**config.mk**
```make
export PLATFORM = asap7
export DESIGN_NAME = sub_arbiter
export DESIGN_NICKNAME = d
export VERILOG_FILES = /design/src/rtl/sub_arbiter.sv
export SDC_FILE = /design/constraint.sdc
export NUM_CORES = 1
export LEC_CHECK = 0
export BUFFER_PORTS_ARGS = -buffer_cell BUFx4_ASAP7_75t_R
export CORE_ASPECT_RATIO = 0.5
export CORE_MARGIN = 1
export CORE_UTILIZATION = 45
export CORNER = BC
export CTS_BUF_LIST = BUFx8_ASAP7_75t_R
export CTS_CLUSTER_DIAMETER = 25
export DETAILED_ROUTE_END_ITERATION = 10
export PLACE_DENSITY = 0.7
export SKIP_CTS_REPAIR_TIMING = 1
export SYNTH_ARGS = -nofsm -noshare
export SYNTH_HDL_FRONTEND = slang
export SYNTH_HIERARCHICAL = 1
export SYNTH_MINIMUM_KEEP_SIZE = 0
export SYNTH_SLANG_ARGS = --single-unit
```
**constraint.sdc**
```tcl
# times in ps, capacitances in fF
create_clock -name clk -period 3210 [get_ports clk]
set_clock_uncertainty 15 [all_clocks]
set_input_delay 160.5 -clock clk [delete_from_list [all_inputs] [get_ports clk]]
set_output_delay 160.5 -clock clk [all_outputs]
set_load 5 [all_outputs]
```
**src/rtl/sub_arbiter.sv**
```systemverilog
// Two-requester round-robin front end for a shared N-bit ripple add/subtract slice.
// A 2N-bit operation is done in two passes, low half then high half, and the result is held until it is taken.

module sub_arbiter_slice #(
    parameter int N = 32
) (
    input  logic [N-1:0] a,
    input  logic [N-1:0] b,
    input  logic         op,
    input  logic         cin,
    output logic [N-1:0] sum,
    output logic         cout,
    output logic         c_msb
);
    logic [N:0]   c;
    logic [N-1:0] bx;

    assign c[0] = cin;
    assign bx   = b ^ {N{op}};

    for (genvar i = 0; i < N; i++) begin : g_fa
        assign sum[i]  = a[i] ^ bx[i] ^ c[i];
        assign c[i+1]  = (a[i] & bx[i]) | (c[i] & (a[i] ^ bx[i]));
    end

    assign cout  = c[N];
    assign c_msb = c[N-1];
endmodule

module sub_arbiter #(
    parameter int N = 32
) (
    input  logic           clk,
    input  logic           rst_n,
    input  logic [1:0]     req_valid,
    output logic [1:0]     req_ready,
    input  logic [1:0]     req_op,
    input  logic [2*N-1:0] req_a0,
    input  logic [2*N-1:0] req_b0,
    input  logic [2*N-1:0] req_a1,
    input  logic [2*N-1:0] req_b1,
    output logic           resp_valid,
    input  logic           resp_ready,
    output logic           resp_id,
    output logic [2*N-1:0] resp_result,
    output logic           resp_cout,
    output logic           resp_ovf,
    output logic           resp_zero,
    output logic           busy
);
    typedef enum logic [1:0] {IDLE, LO, HI, DONE} state_t;

    state_t         state;
    logic           op_q;
    logic           id_q;
    logic           last_id;
    logic [2*N-1:0] a_q;
    logic [2*N-1:0] b_q;
    logic [N-1:0]   lo_q;
    logic           lo_c;

    logic           grant_id;
    logic [N-1:0]   sl_a;
    logic [N-1:0]   sl_b;
    logic           sl_cin;
    logic [N-1:0]   sl_sum;
    logic           sl_cout;
    logic           sl_cmsb;

    // On contention the requester not served last wins; otherwise the lone requester.
    assign grant_id = (req_valid == 2'b11) ? ~last_id : req_valid[1];

    assign sl_a   = (state == HI) ? a_q[2*N-1:N] : a_q[N-1:0];
    assign sl_b   = (state == HI) ? b_q[2*N-1:N] : b_q[N-1:0];
    assign sl_cin = (state == HI) ? lo_c : op_q;

    sub_arbiter_slice #(.N(N)) u_slice (
        .a     (sl_a),
        .b     (sl_b),
        .op    (op_q),
        .cin   (sl_cin),
        .sum   (sl_sum),
        .cout  (sl_cout),
        .c_msb (sl_cmsb)
    );

    assign busy = (state != IDLE);

    // req_ready is a registered pulse: it is high in the cycle after the accepting edge.
    always_ff @(posedge clk or negedge rst_n) begin
        if (!rst_n) begin
            state       <= IDLE;
            op_q        <= 1'b0;
            id_q        <= 1'b0;
            last_id     <= 1'b1;
            a_q         <= '0;
            b_q         <= '0;
            lo_q        <= '0;
            lo_c        <= 1'b0;
            req_ready   <= '0;
            resp_valid  <= 1'b0;
            resp_id     <= 1'b0;
            resp_result <= '0;
            resp_cout   <= 1'b0;
            resp_ovf    <= 1'b0;
            resp_zero   <= 1'b0;
        end else begin
            req_ready <= '0;
            case (state)
                IDLE: begin
                    if (|req_valid) begin
                        id_q                <= grant_id;
                        last_id             <= grant_id;
                        op_q                <= req_op[grant_id];
                        a_q                 <= grant_id ? req_a1 : req_a0;
                        b_q                 <= grant_id ? req_b1 : req_b0;
                        req_ready[grant_id] <= 1'b1;
                        state               <= LO;
                    end
                end
                LO: begin
                    lo_q  <= sl_sum;
                    lo_c  <= sl_cout;
                    state <= HI;
                end
                HI: begin
                    resp_result <= {sl_sum, lo_q};
                    resp_cout   <= sl_cout;
                    resp_ovf    <= sl_cout ^ sl_cmsb;
                    resp_zero   <= ~|{sl_sum, lo_q};
                    resp_id     <= id_q;
                    resp_valid  <= 1'b1;
                    state       <= DONE;
                end
                DONE: begin
                    if (resp_ready) begin
                        resp_valid <= 1'b0;
                        state      <= IDLE;
                    end
                end
                default: state <= IDLE;
            endcase
        end
    end
endmodule
```
==> out/results.tsv, run 1 <==
stage	metric	value	unit
status	status	finished, final reports clean	
global_route	grtUsageTotal	11.62	%
placed_design	io_buffer_count	334	
die	core-area	388.1	µm²
placed_design	dp_slack	1737	ps
die	die_area	487.0	µm²
layout	num-fill-cells	2000	
placed_design	dp_hpwl	3646	µm
route	viasPerCell	7.474	
route	drc	0	
synth	avgSynthCellArea	0.1533	µm²
synth	syn_area	179.3	µm²
global_route	grt_max_degree	133	
global_route	grt_pass1_vias	12712	
timing	period_share	46.75	%
clock_tree	numCtsBuffers	25	
clock_tree	clk_pin_slew	12	ps
layout	nNetsFinal	1977	
worst_setup_path	crit_arrival	1535	ps
synth	yosysSeqAreaShare	50.12	%
timing	fin_setup_tns	0	ps
worst_setup_path	cpPeakStageDelay	123	ps
worst_setup_path	required	3244	ps
timing	slew_violations	0	
global_route	overflow	0	
clock_tree	h-tree-depth	1	
timing	slew_headroom	11.53	%
route	antenna_left	0	
worst_setup_path	cp_max_fo	69	
die	die_x	30.23	µm
layout	syn_to_final_growth	26.43	%
job	maxCapViolCount	0	
route	vias	13640	
timing	timing.fmax	666.4	MHz
timing	rsz0062_at_grt	false	
timing	setup_ws	1709	ps
worst_setup_path	critPathKind	register to register	
synth	ys_ff_latch	237	
route	avgRoutedWirePerCell	2.632	µm
worst_setup_path	rrSetupSlack	1709	ps
placed_design	gp_congestion	0.6091	
timing	hold_violations	0	
global_route	grt_pass1_wl	7176	µm
timing	worst_slew_pin_slew	283.1	ps
hold_path	min_path_type	register to register	
worst_setup_path	cp-start-kind	register	
clock_tree	clk_latency	63	ps
route	dr.pass1.iters	4	
route	drtIter0Drc	549	
synth	synth.distinct_cells	32	
synth	yosysWarnings	33	
die	io_pins	335	
die	row_count	51	
layout	num_antenna_cells	0	
clock_tree	clockRootBuffer	BUFx8	
worst_setup_path	crit_path_end_kind	register	
timing	setup_viol	0	
clock_tree	cts_max_path_buffers	3	
clock_tree	tritoncts	done	
route	totalWireLength	4804	µm
timing	period_needed	1501	ps
die	dieHeight	16.11	µm
worst_setup_path	critical_path.slowest_cell	DFFASRHQNx1	
worst_setup_path	cp_common_cell	FAx1	
synth	synthCells	1169	
die	floorplan.initialDensity	46.18	%
clock_tree	clock-sinks	237	
layout	drive_above_1_share	36.48	%
[layout make-up]
type | instances | area [µm²] | share of cell area, %
tap | 128 | 3.732 | 1.647
sequential | 237 | 89.84 | 39.64
clock buffer | 32 | 5.599 | 2.470
tie | 237 | 10.37 | 4.574
timing repair buffer | 342 | 35.15 | 15.51
inverter | 273 | 11.98 | 5.288
clock inverter | 10 | 0.4957 | 0.2187
multi-input combinational | 566 | 69.47 | 30.65
[worst max-delay path, delay by kind of cell (launching register included)]
family	cells	cell delay, ps
AND/OR/NAND/NOR	4	123
AO/OA/AOI/OAI	2	32
buffers and inverters	31	500
XOR/XNOR	1	23
flip-flops	1	123
adder cells (fa/ha/maj)	32	619
[layer usage]
layer / vias to the layer above / wire length [µm] / global-route usage [%] / part of all wire [%]
M1: 4665 / - / - / -
M2: 7488 / 1501 / 25.84 / 31
M3: 1162 / 2289 / 23.19 / 48
M4: 325 / 604 / 3.033 / 13
M5: 0 / 409 / 5.273 / 8.5
M6: 0 / 0 / 0 / 0
M7: - / 0 / 0 / 0
[layout by cell type, fill, tap and decap left out]
master	Yosys	final
BUFx16f	0	1
AO222x2	127	127
AND3x1	34	34
NOR2x1	36	36
XNOR2x2	2	2
DFFASRHQNx1	237	237
OR4x1	3	3
AO21x1	68	68
AND2x4	1	2
INVx1	272	277
OAI21x1	2	2
INVx3	0	1
AND2x2	3	2
TIEHIx1	1	237
BUFx6f	2	2
BUFx8	0	32
BUFx3	25	5
AOI22x1	1	1
OR5x1	4	4
NAND2x1	38	38
OA21x2	102	102
BUFx5	0	1
AO32x1	1	1
XOR2x2	1	1
AOI21x1	2	2
OR3x1	66	66
NOR2x2	1	1
FAx1	32	32
AND4x1	7	7
AND5x1	3	3
INVx2	1	5
BUFx4	0	333
XOR2x1	30	30
OA211x2	2	2
[state kept, by name, indices dropped and copies added, names as in the netlist, 2 cells and up]
signal and cells:
req_ready 2, resp_result 64, lo_q 32, a_q 64
b_q 64, state 2
[stage by stage]
step                hold WS (ps)  area [µm²]  cells  util, %
floorplan                  24.55       189.6   1405        -
global placement           26.22       220.2   1782    56.74
detailed placement         27.00       220.2   1782    56.74
CTS                        27.25       226.3   1824    58.31
global route               28.43       226.6   1825    58.39
finish                     26.95       226.6   1825    58.39
[synthesized netlist by cell type (all sizes together)]
| library cell | number | area [µm²] |
|---|---|---|
| AO222 | 127 | 22.22 |
| FA | 32 | 6.532 |
| AO32 | 1 | 0.1166 |
| OAI21 | 2 | 0.2333 |
| OA21 | 102 | 10.41 |
| XNOR2 | 2 | 0.3208 |
| TIEHI | 1 | 0.04374 |
| DFFASRHQN | 237 | 89.84 |
| AO21 | 68 | 5.949 |
| XOR2 | 31 | 5.409 |
| AND4 | 7 | 0.7144 |
| OR5 | 4 | 0.4666 |
| OR4 | 3 | 0.3062 |
| OA211 | 2 | 0.2333 |
| AOI21 | 2 | 0.2333 |
| AND3 | 34 | 2.974 |
| AND5 | 3 | 0.3499 |
| AND2 | 4 | 0.4082 |
| NAND2 | 38 | 3.324 |
| AOI22 | 1 | 0.1458 |
| OR3 | 66 | 5.774 |
| BUF | 92 | 8.004 |
| INV | 273 | 11.96 |
| NOR2 | 37 | 3.295 |
[cells by family (layout without fill, tap and decap cells)]
logic type      after synthesis  in the layout  synth area share [%]
xor+xnor                     33             33                 3.196
fa+ha+maj                    32             32                 3.644
other cells                   1            237               0.02440
flops                       237            237                 50.12
simple gates                196            196                 9.825
compound gates              305            305                 22.06
buf+inv                     365            657                 11.13
[final timing paths]
check / from / endpoint / cells after the start
max: state[0] / resp_zero / 70
min: a_q[63] / a_q[63] / 1
max reg2reg: state[0] / resp_zero / 70
min reg2reg: a_q[63] / a_q[63] / 1
max in group asynchronous: rst_n / a_q[19] / 4
min in group asynchronous: rst_n / b_q[26] / 1
Power of run 1 is not shown: default switching activity piles up to over one toggle a cycle in this logic, so the estimate is an artifact.
==> run 2: changes to the inputs <==
--- a/config.mk
+++ b/config.mk
@@ -5,6 +5,7 @@
 export SDC_FILE = /design/constraint.sdc
 export NUM_CORES = 1
 export LEC_CHECK = 0
+export ABC_AREA = 1
 export BUFFER_PORTS_ARGS = -buffer_cell BUFx4_ASAP7_75t_R
 export CORE_ASPECT_RATIO = 0.5
 export CORE_MARGIN = 1
@@ -13,7 +14,7 @@
 export CTS_BUF_LIST = BUFx8_ASAP7_75t_R
 export CTS_CLUSTER_DIAMETER = 25
 export DETAILED_ROUTE_END_ITERATION = 10
-export PLACE_DENSITY = 0.7
+export PLACE_DENSITY = 0.72
 export SKIP_CTS_REPAIR_TIMING = 1
 export SYNTH_ARGS = -nofsm -noshare
 export SYNTH_HDL_FRONTEND = slang
==> constraint.sdc (replaced) <==
# times in ps, capacitances in fF
create_clock -name clk -period 1210 [get_ports clk]
set_clock_uncertainty 15 [all_clocks]
set_input_delay 60.5 -clock clk [delete_from_list [all_inputs] [get_ports clk]]
set_output_delay 60.5 -clock clk [all_outputs]
set_load 5 [all_outputs]
==> run 2 against run 1 <==
The flow now finishes with violations (negative hold slack, max-slew violations, negative setup slack). Critical path depth is 3 higher. Count of clock-buffer cells in the layout is 1 lower. Die area is 8.8% higher. First-iteration DRC count is 30% lower. Flip-flop and latch count stayed put. Non-clock buffer count is 268 higher. Cell area is 17% higher. Critical path type unchanged.
==> out/results.tsv, run 2 <==
stage	metric	value	unit
synth	yosys.area.top_type	DFFASRHQNx1	
worst_setup_path	rr_startpoint	state[1]	
synth	yosysSeqAreaShare	45.65	%
global_route	grtUsageTotal	10.96	%
synth	yosysMostFrequentCell	INVx1	
worst_setup_path	cpPeakStageDelay	45	ps
clock_tree	cts_max_path_buffers	3	
worst_setup_path	regToRegEndpoint	resp_zero	
global_route	grt_max_degree	124	
placed_design	dp_hpwl	3668	µm
placed_design	io_buffer_count	334	
global_route	grt_pass1_wl	7299	µm
synth	async_reset_ff_share	100.0	%
hold_path	min_path_type	input pin to async pin	
timing	fin_setup_tns	-9.143	ps
status	violations	negative hold slack, max-slew violations, negative setup slack	
clock_tree	clk_pin_slew	12	ps
die	row_count	54	
synth	synth_comb_area_leader	compound AO/OA/AOI/OAI gates	
worst_setup_path	r2r_cells	73	
route	m2_length	1508	µm
layout	layout.cells.non_filler	2386	
route	avgRoutedWirePerCell	2.104	µm
layout	final_common_cell	INVx1	
worst_setup_path	crit_arrival	1253	ps
placed_design	placed_cells	2083	
synth	yosysWarnings	33	
worst_setup_path	crit_path_end	resp_zero	
timing	timing.fmax	820.2	MHz
synth	synth_ff_type	DFFASRHQNx1	
timing	setup_ws	-9.143	ps
clock_tree	numCtsBuffers	26	
synth	synth.area.top_cells	DFFASRHQNx1 46%, AOI22x1 9.6%, INVx1 9.0%, OAI21x1 7.8%, AO21x1 6.1%	
route	antenna_left	0	
job	maxCapViolCount	0	
die	io_pins	335	
route	totalWireLength	5021	µm
timing	slew_headroom	-40.56	%
layout	syn_to_final_growth	34.52	%
route	vias	15494	
worst_setup_path	startpoint	state[1]	
route	viasPerCell	6.494	
worst_setup_path	rrSetupSlack	-9	ps
worst_setup_path	required	1244	ps
synth	syn_area	196.8	µm²
worst_setup_path	crit_path_end_kind	register	
timing	worst_slew_pin_slew	449.8	ps
layout	drive_above_1_share	30.93	%
synth	ys_ff_latch	237	
layout	nNetsFinal	2530	
route	wl_m4	520	µm
timing	rsz0062_at_grt	true	
worst_setup_path	cp_max_fo	8	
global_route	overflow	0	
die	dieHeight	16.79	µm
timing	period_share	100.8	%
clock_tree	clock-sinks	237	
synth	synthCells	1448	
synth	avgSynthCellArea	0.1359	µm²
timing	period_needed	1219	ps
synth	synthXorXnorAreaFrac	2.911	%
synth	synth-compound-area-share	25.13	%
worst_setup_path	cp-start-kind	register	
clock_tree	tritoncts	done	
timing	slew_violations	89	
synth	synth_commonest_cells	404 x INVx1, 237 x DFFASRHQNx1, 137 x AO21x1	
route	dr.pass1.iters	4	
die	floorplan.initialDensity	45.70	%
die	die_area	530.1	µm²
status	status	finished with violations	
worst_setup_path	critical_path.slowest_cell	DFFASRHQNx1	
timing	hold-worst-slack	-18.76	ps
route	dr_wl_m3	2555	µm
synth	synth_fa_ha_area_share	3.319	%
synth	synth.distinct_cells	24	
layout	mostFrequentLayoutCells	410 x INVx1, 333 x BUFx4, 258 x BUFx2, 237 x DFFASRHQNx1, 237 x TIEHIx1	
layout	biggestRegsByFlops	a_q (64), b_q (64), resp_result (64)	
route	drc	0	
synth	synth_top_area_share	45.65	%
clock_tree	clk_latency	64	ps
worst_setup_path	critPathKind	register to register	
worst_setup_path	path_depth	73	
synth	synth-simple-area-share	9.986	%
clock_tree	clockRootBuffer	BUFx8	
worst_setup_path	path_delay_family	adder cells	
clock_tree	h-tree-depth	1	
route	drtIter0Drc	386	
worst_setup_path	critPathBufInv	32	
placed_design	gp_congestion	0.5852	
layout	num_antenna_cells	0	
global_route	grt_pass1_vias	13710	
die	core-area	430.7	µm²
timing	hold_violations	7	
timing	setup_viol	1	
worst_setup_path	cp_common_cell	FAx1	
die	die_x	31.58	µm
-- run 2: worst register-to-register path: cells and delay by family, from the launching register on --
family | cells | stage delay (ps)
flip-flops | 1 | 45
adder cells (fa/ha/maj) | 32 | 610
AND/OR/NAND/NOR | 7 | 81
AO/OA/AOI/OAI | 2 | 25
buffers and inverters | 32 | 429
-- run 2: worst min path at each step --
stage	startpoint	end	slack [ps]	depth (start not counted)
finish	rst_n	b_q[17]	-19	1
global route	req_valid[1]	state[0]	0.8	3
CTS	req_b1[19]	b_q[19]	-6	3
detailed placement	resp_result[2]	resp_result[2]	26	1
global placement	resp_result[2]	resp_result[2]	25	1
floorplan	rst_n	last_id	20	0
-- run 2: stage by stage --
stage	area, µm²	setup slack (ps)	util, %	hold WS (ps)
3_5_place_dp	239.4	-6.058	55.58	25.56
3_3_place_gp	239.4	2.281	55.58	25.28
4_1_cts	245.4	-12.67	56.99	-5.594
6_report	264.8	-9.143	61.48	-18.76
5_1_grt	264.8	-73.23	61.48	0.7896
2_1_floorplan	207.3	1.357	-	19.71
-- run 2: area by class of cell --
| cell class | instances | area, µm² |
|---|---|---|
| clock buffer | 31 | 5.424 |
| timing repair buffer | 610 | 55.24 |
| fill | 2290 | 165.9 |
| clock inverter | 12 | 0.6269 |
| tie | 237 | 10.37 |
| tap | 136 | 3.966 |
| inverter | 405 | 17.74 |
| multi-input combinational | 718 | 81.55 |
| sequential | 237 | 89.84 |
-- run 2: cell families (layout without fill, tap and decap cells) --
kind of cell | Yosys count | in the layout
compound gates | 430 | 430
xor+xnor | 33 | 33
fa+ha+maj | 32 | 32
buf+inv | 492 | 1058
flops | 237 | 237
other cells | 1 | 237
simple gates | 223 | 223
-- run 2: routing by layer --
metal,vias to the layer above,GRT usage (%),share of wire [%]
M7,-,0,0
M6,0,0,0
M5,0,6.482,8.7
M4,358,2.555,10
M3,1070,22.40,51
M2,8365,22.67,30
M1,5701,-,-
Power of run 2 is left out for the same reason.
==> run 3: changes to the inputs <==
--- a/config.mk
+++ b/config.mk
@@ -11,7 +11,7 @@
 export CORE_MARGIN = 1
 export CORE_UTILIZATION = 45
 export CORNER = BC
-export CTS_BUF_LIST = BUFx8_ASAP7_75t_R
+export CTS_BUF_LIST = BUFx8_ASAP7_75t_R BUFx16f_ASAP7_75t_R
 export CTS_CLUSTER_DIAMETER = 25
 export DETAILED_ROUTE_END_ITERATION = 10
 export PLACE_DENSITY = 0.72
==> run 3 against run 2 <==
The run ends with max-slew violations, negative setup slack unresolved. Cell area fell by 0.82%. Register-to-register slack barely moved. Wire length fell by 1.1%. Core utilization fell by 0.50 points. Die area did not move. Global-route usage fell by 0.10 points. Final cell count fell by 1.2%. Via count fell by 0.72%. Fmax barely moved. Sequential share of layout area rose by 0.28 points. Critical endpoint unchanged. Highest routed layer unchanged. Critical path type unchanged. Critical path depth fell by 1.
==> out/results.tsv, run 3 (synthesized netlist as in run 2, its figures left out) <==
stage	metric	value	unit
clock_tree	h-tree-depth	1	
die	row_count	54	
die	core-area	430.7	µm²
layout	seq_area	89.84	µm²
global_route	grt_pass1_wl	7229	µm
timing	hold-worst-slack	2.284	ps
timing	setup_ws	-10.26	ps
route	viasPerCell	6.523	
worst_setup_path	critPathKind	register to register	
layout	mostFrequentLayoutCells	405 x INVx1, 333 x BUFx4, 253 x BUFx2, 237 x DFFASRHQNx1, 237 x TIEHIx1	
worst_setup_path	cp_common_cell	FAx1	
clock_tree	clockRootBuffer	BUFx8	
worst_setup_path	crit_arrival	1252	ps
hold_path	hold_path_depth	3	
die	floorplan.initialDensity	45.70	%
layout	multi_input_comb_area	81.55	µm²
layout	fin_area	262.6	µm²
global_route	grt_pass1_vias	13549	
timing	period_share	100.8	%
timing	rsz0062_at_grt	true	
worst_setup_path	cp_max_fo	25	
placed_design	io_buffer_count	334	
layout	num-fill-cells	2314	
timing	fin_setup_tns	-10.26	ps
timing	slew_violations	21	
route	dr.pass1.iters	4	
layout	final_common_cell	INVx1	
worst_setup_path	crit_path_end_kind	register	
route	dr_wl_m3	2540	µm
hold_path	min_path_type	input pin to register	
job	maxCapViolCount	0	
placed_design	place_area	239.4	µm²
layout	nNetsFinal	2511	
global_route	grt_max_degree	124	
layout	syn_to_final_growth	33.42	%
timing	setup_viol	1	
clock_tree	cts_max_path_buffers	3	
die	dieHeight	16.79	µm
worst_setup_path	required	1242	ps
placed_design	dp_slack	-6.058	ps
timing	period_needed	1220	ps
global_route	overflow	0	
layout	num_antenna_cells	0	
timing	worst_slew_pin_slew	338.6	ps
worst_setup_path	r2r_cells	72	
worst_setup_path	critical_path.slowest_cell	DFFASRHQNx1	
die	die_area	530.1	µm²
placed_design	dp_hpwl	3668	µm
route	m2_length	1480	µm
route	top_layer	M5	
status	violations	max-slew violations, negative setup slack	
clock_tree	clk_pin_slew	15	ps
route	drtIter0Drc	349	
clock_tree	numCtsBuffers	13	
route	totalWireLength	4967	µm
route	wl_m4	532	µm
clock_tree	clock-sinks	237	
route	vias	15382	
layout	biggestRegsByFlops	a_q (64), b_q (64), resp_result (64)	
global_route	grtUsageTotal	10.86	%
timing	slew_headroom	-5.818	%
route	drc	0	
worst_setup_path	cp-start-kind	register	
timing	hold_violations	0	
layout	drive_above_1_share	30.29	%
clock_tree	tritoncts	done	
route	avgRoutedWirePerCell	2.106	µm
die	die_x	31.58	µm
timing	timing.fmax	819.5	MHz
status	status	finished with violations	
placed_design	gp_congestion	0.5852	
clock_tree	clk_latency	64	ps
route	antenna_left	0	
worst_setup_path	cpPeakStageDelay	46	ps
die	io_pins	335	
==> run 3: changes by cell type in the layout (fill, tap and decap cells not counted) <==
cell,previous run,this run
BUFx16f,1,11
BUFx2,258,253
BUFx3,10,9
BUFx8,31,4
INVx1,410,405
INVx2,6,4
INVx3,0,2
==> run 3: path summary, 6_finish.rpt <==
kind	startpoint	endpoint	slack, ps
worst max-delay path	state[1]	resp_zero	-10
worst min-delay path	req_a0[29]	a_q[29]	2
worst max register to register	state[1]	resp_zero	-10
worst min register to register	resp_result[2]	resp_result[2]	26
max in group asynchronous	rst_n	resp_result[1]	989
min in group asynchronous	rst_n	b_q[17]	10
==> run 3: layout make-up <==
class	instances	area share (%)
Sequential cell	237	34.21
Multi-Input combinational cell	718	31.05
Timing Repair Buffer	604	20.87
Inverter	405	6.757
Tie cell	237	3.948
Tap cell	136	1.510
Clock buffer	14	1.488
Clock inverter	7	0.1666
==> run 3: worst max-delay path: cells and delay by family (launching register included) <==
family | cells | cell delay [ps]
compound gates | 2 | 28
xor+xnor | 1 | 20
fa+ha+maj | 31 | 582
buf+inv | 31 | 420
flops | 1 | 46
simple gates | 7 | 84
==> run 3: metal layers <==
metal / track usage (%) / up-vias
M2: 22.57 / 8298
M3: 22.24 / 1088
M4: 2.497 / 341
M1: - / 5655
M6: 0 / 0
M7: 0 / -
M5: 6.259 / 0
==> run 3: stage by stage <==
step	utilization, %	cells
after floorplan	-	1684
after global placement	55.58	2083
after detailed placement	55.58	2083
after CTS	56.59	2104
after global routing	60.98	2358
final	60.98	2358
Power of run 3 is left out for the same reason.
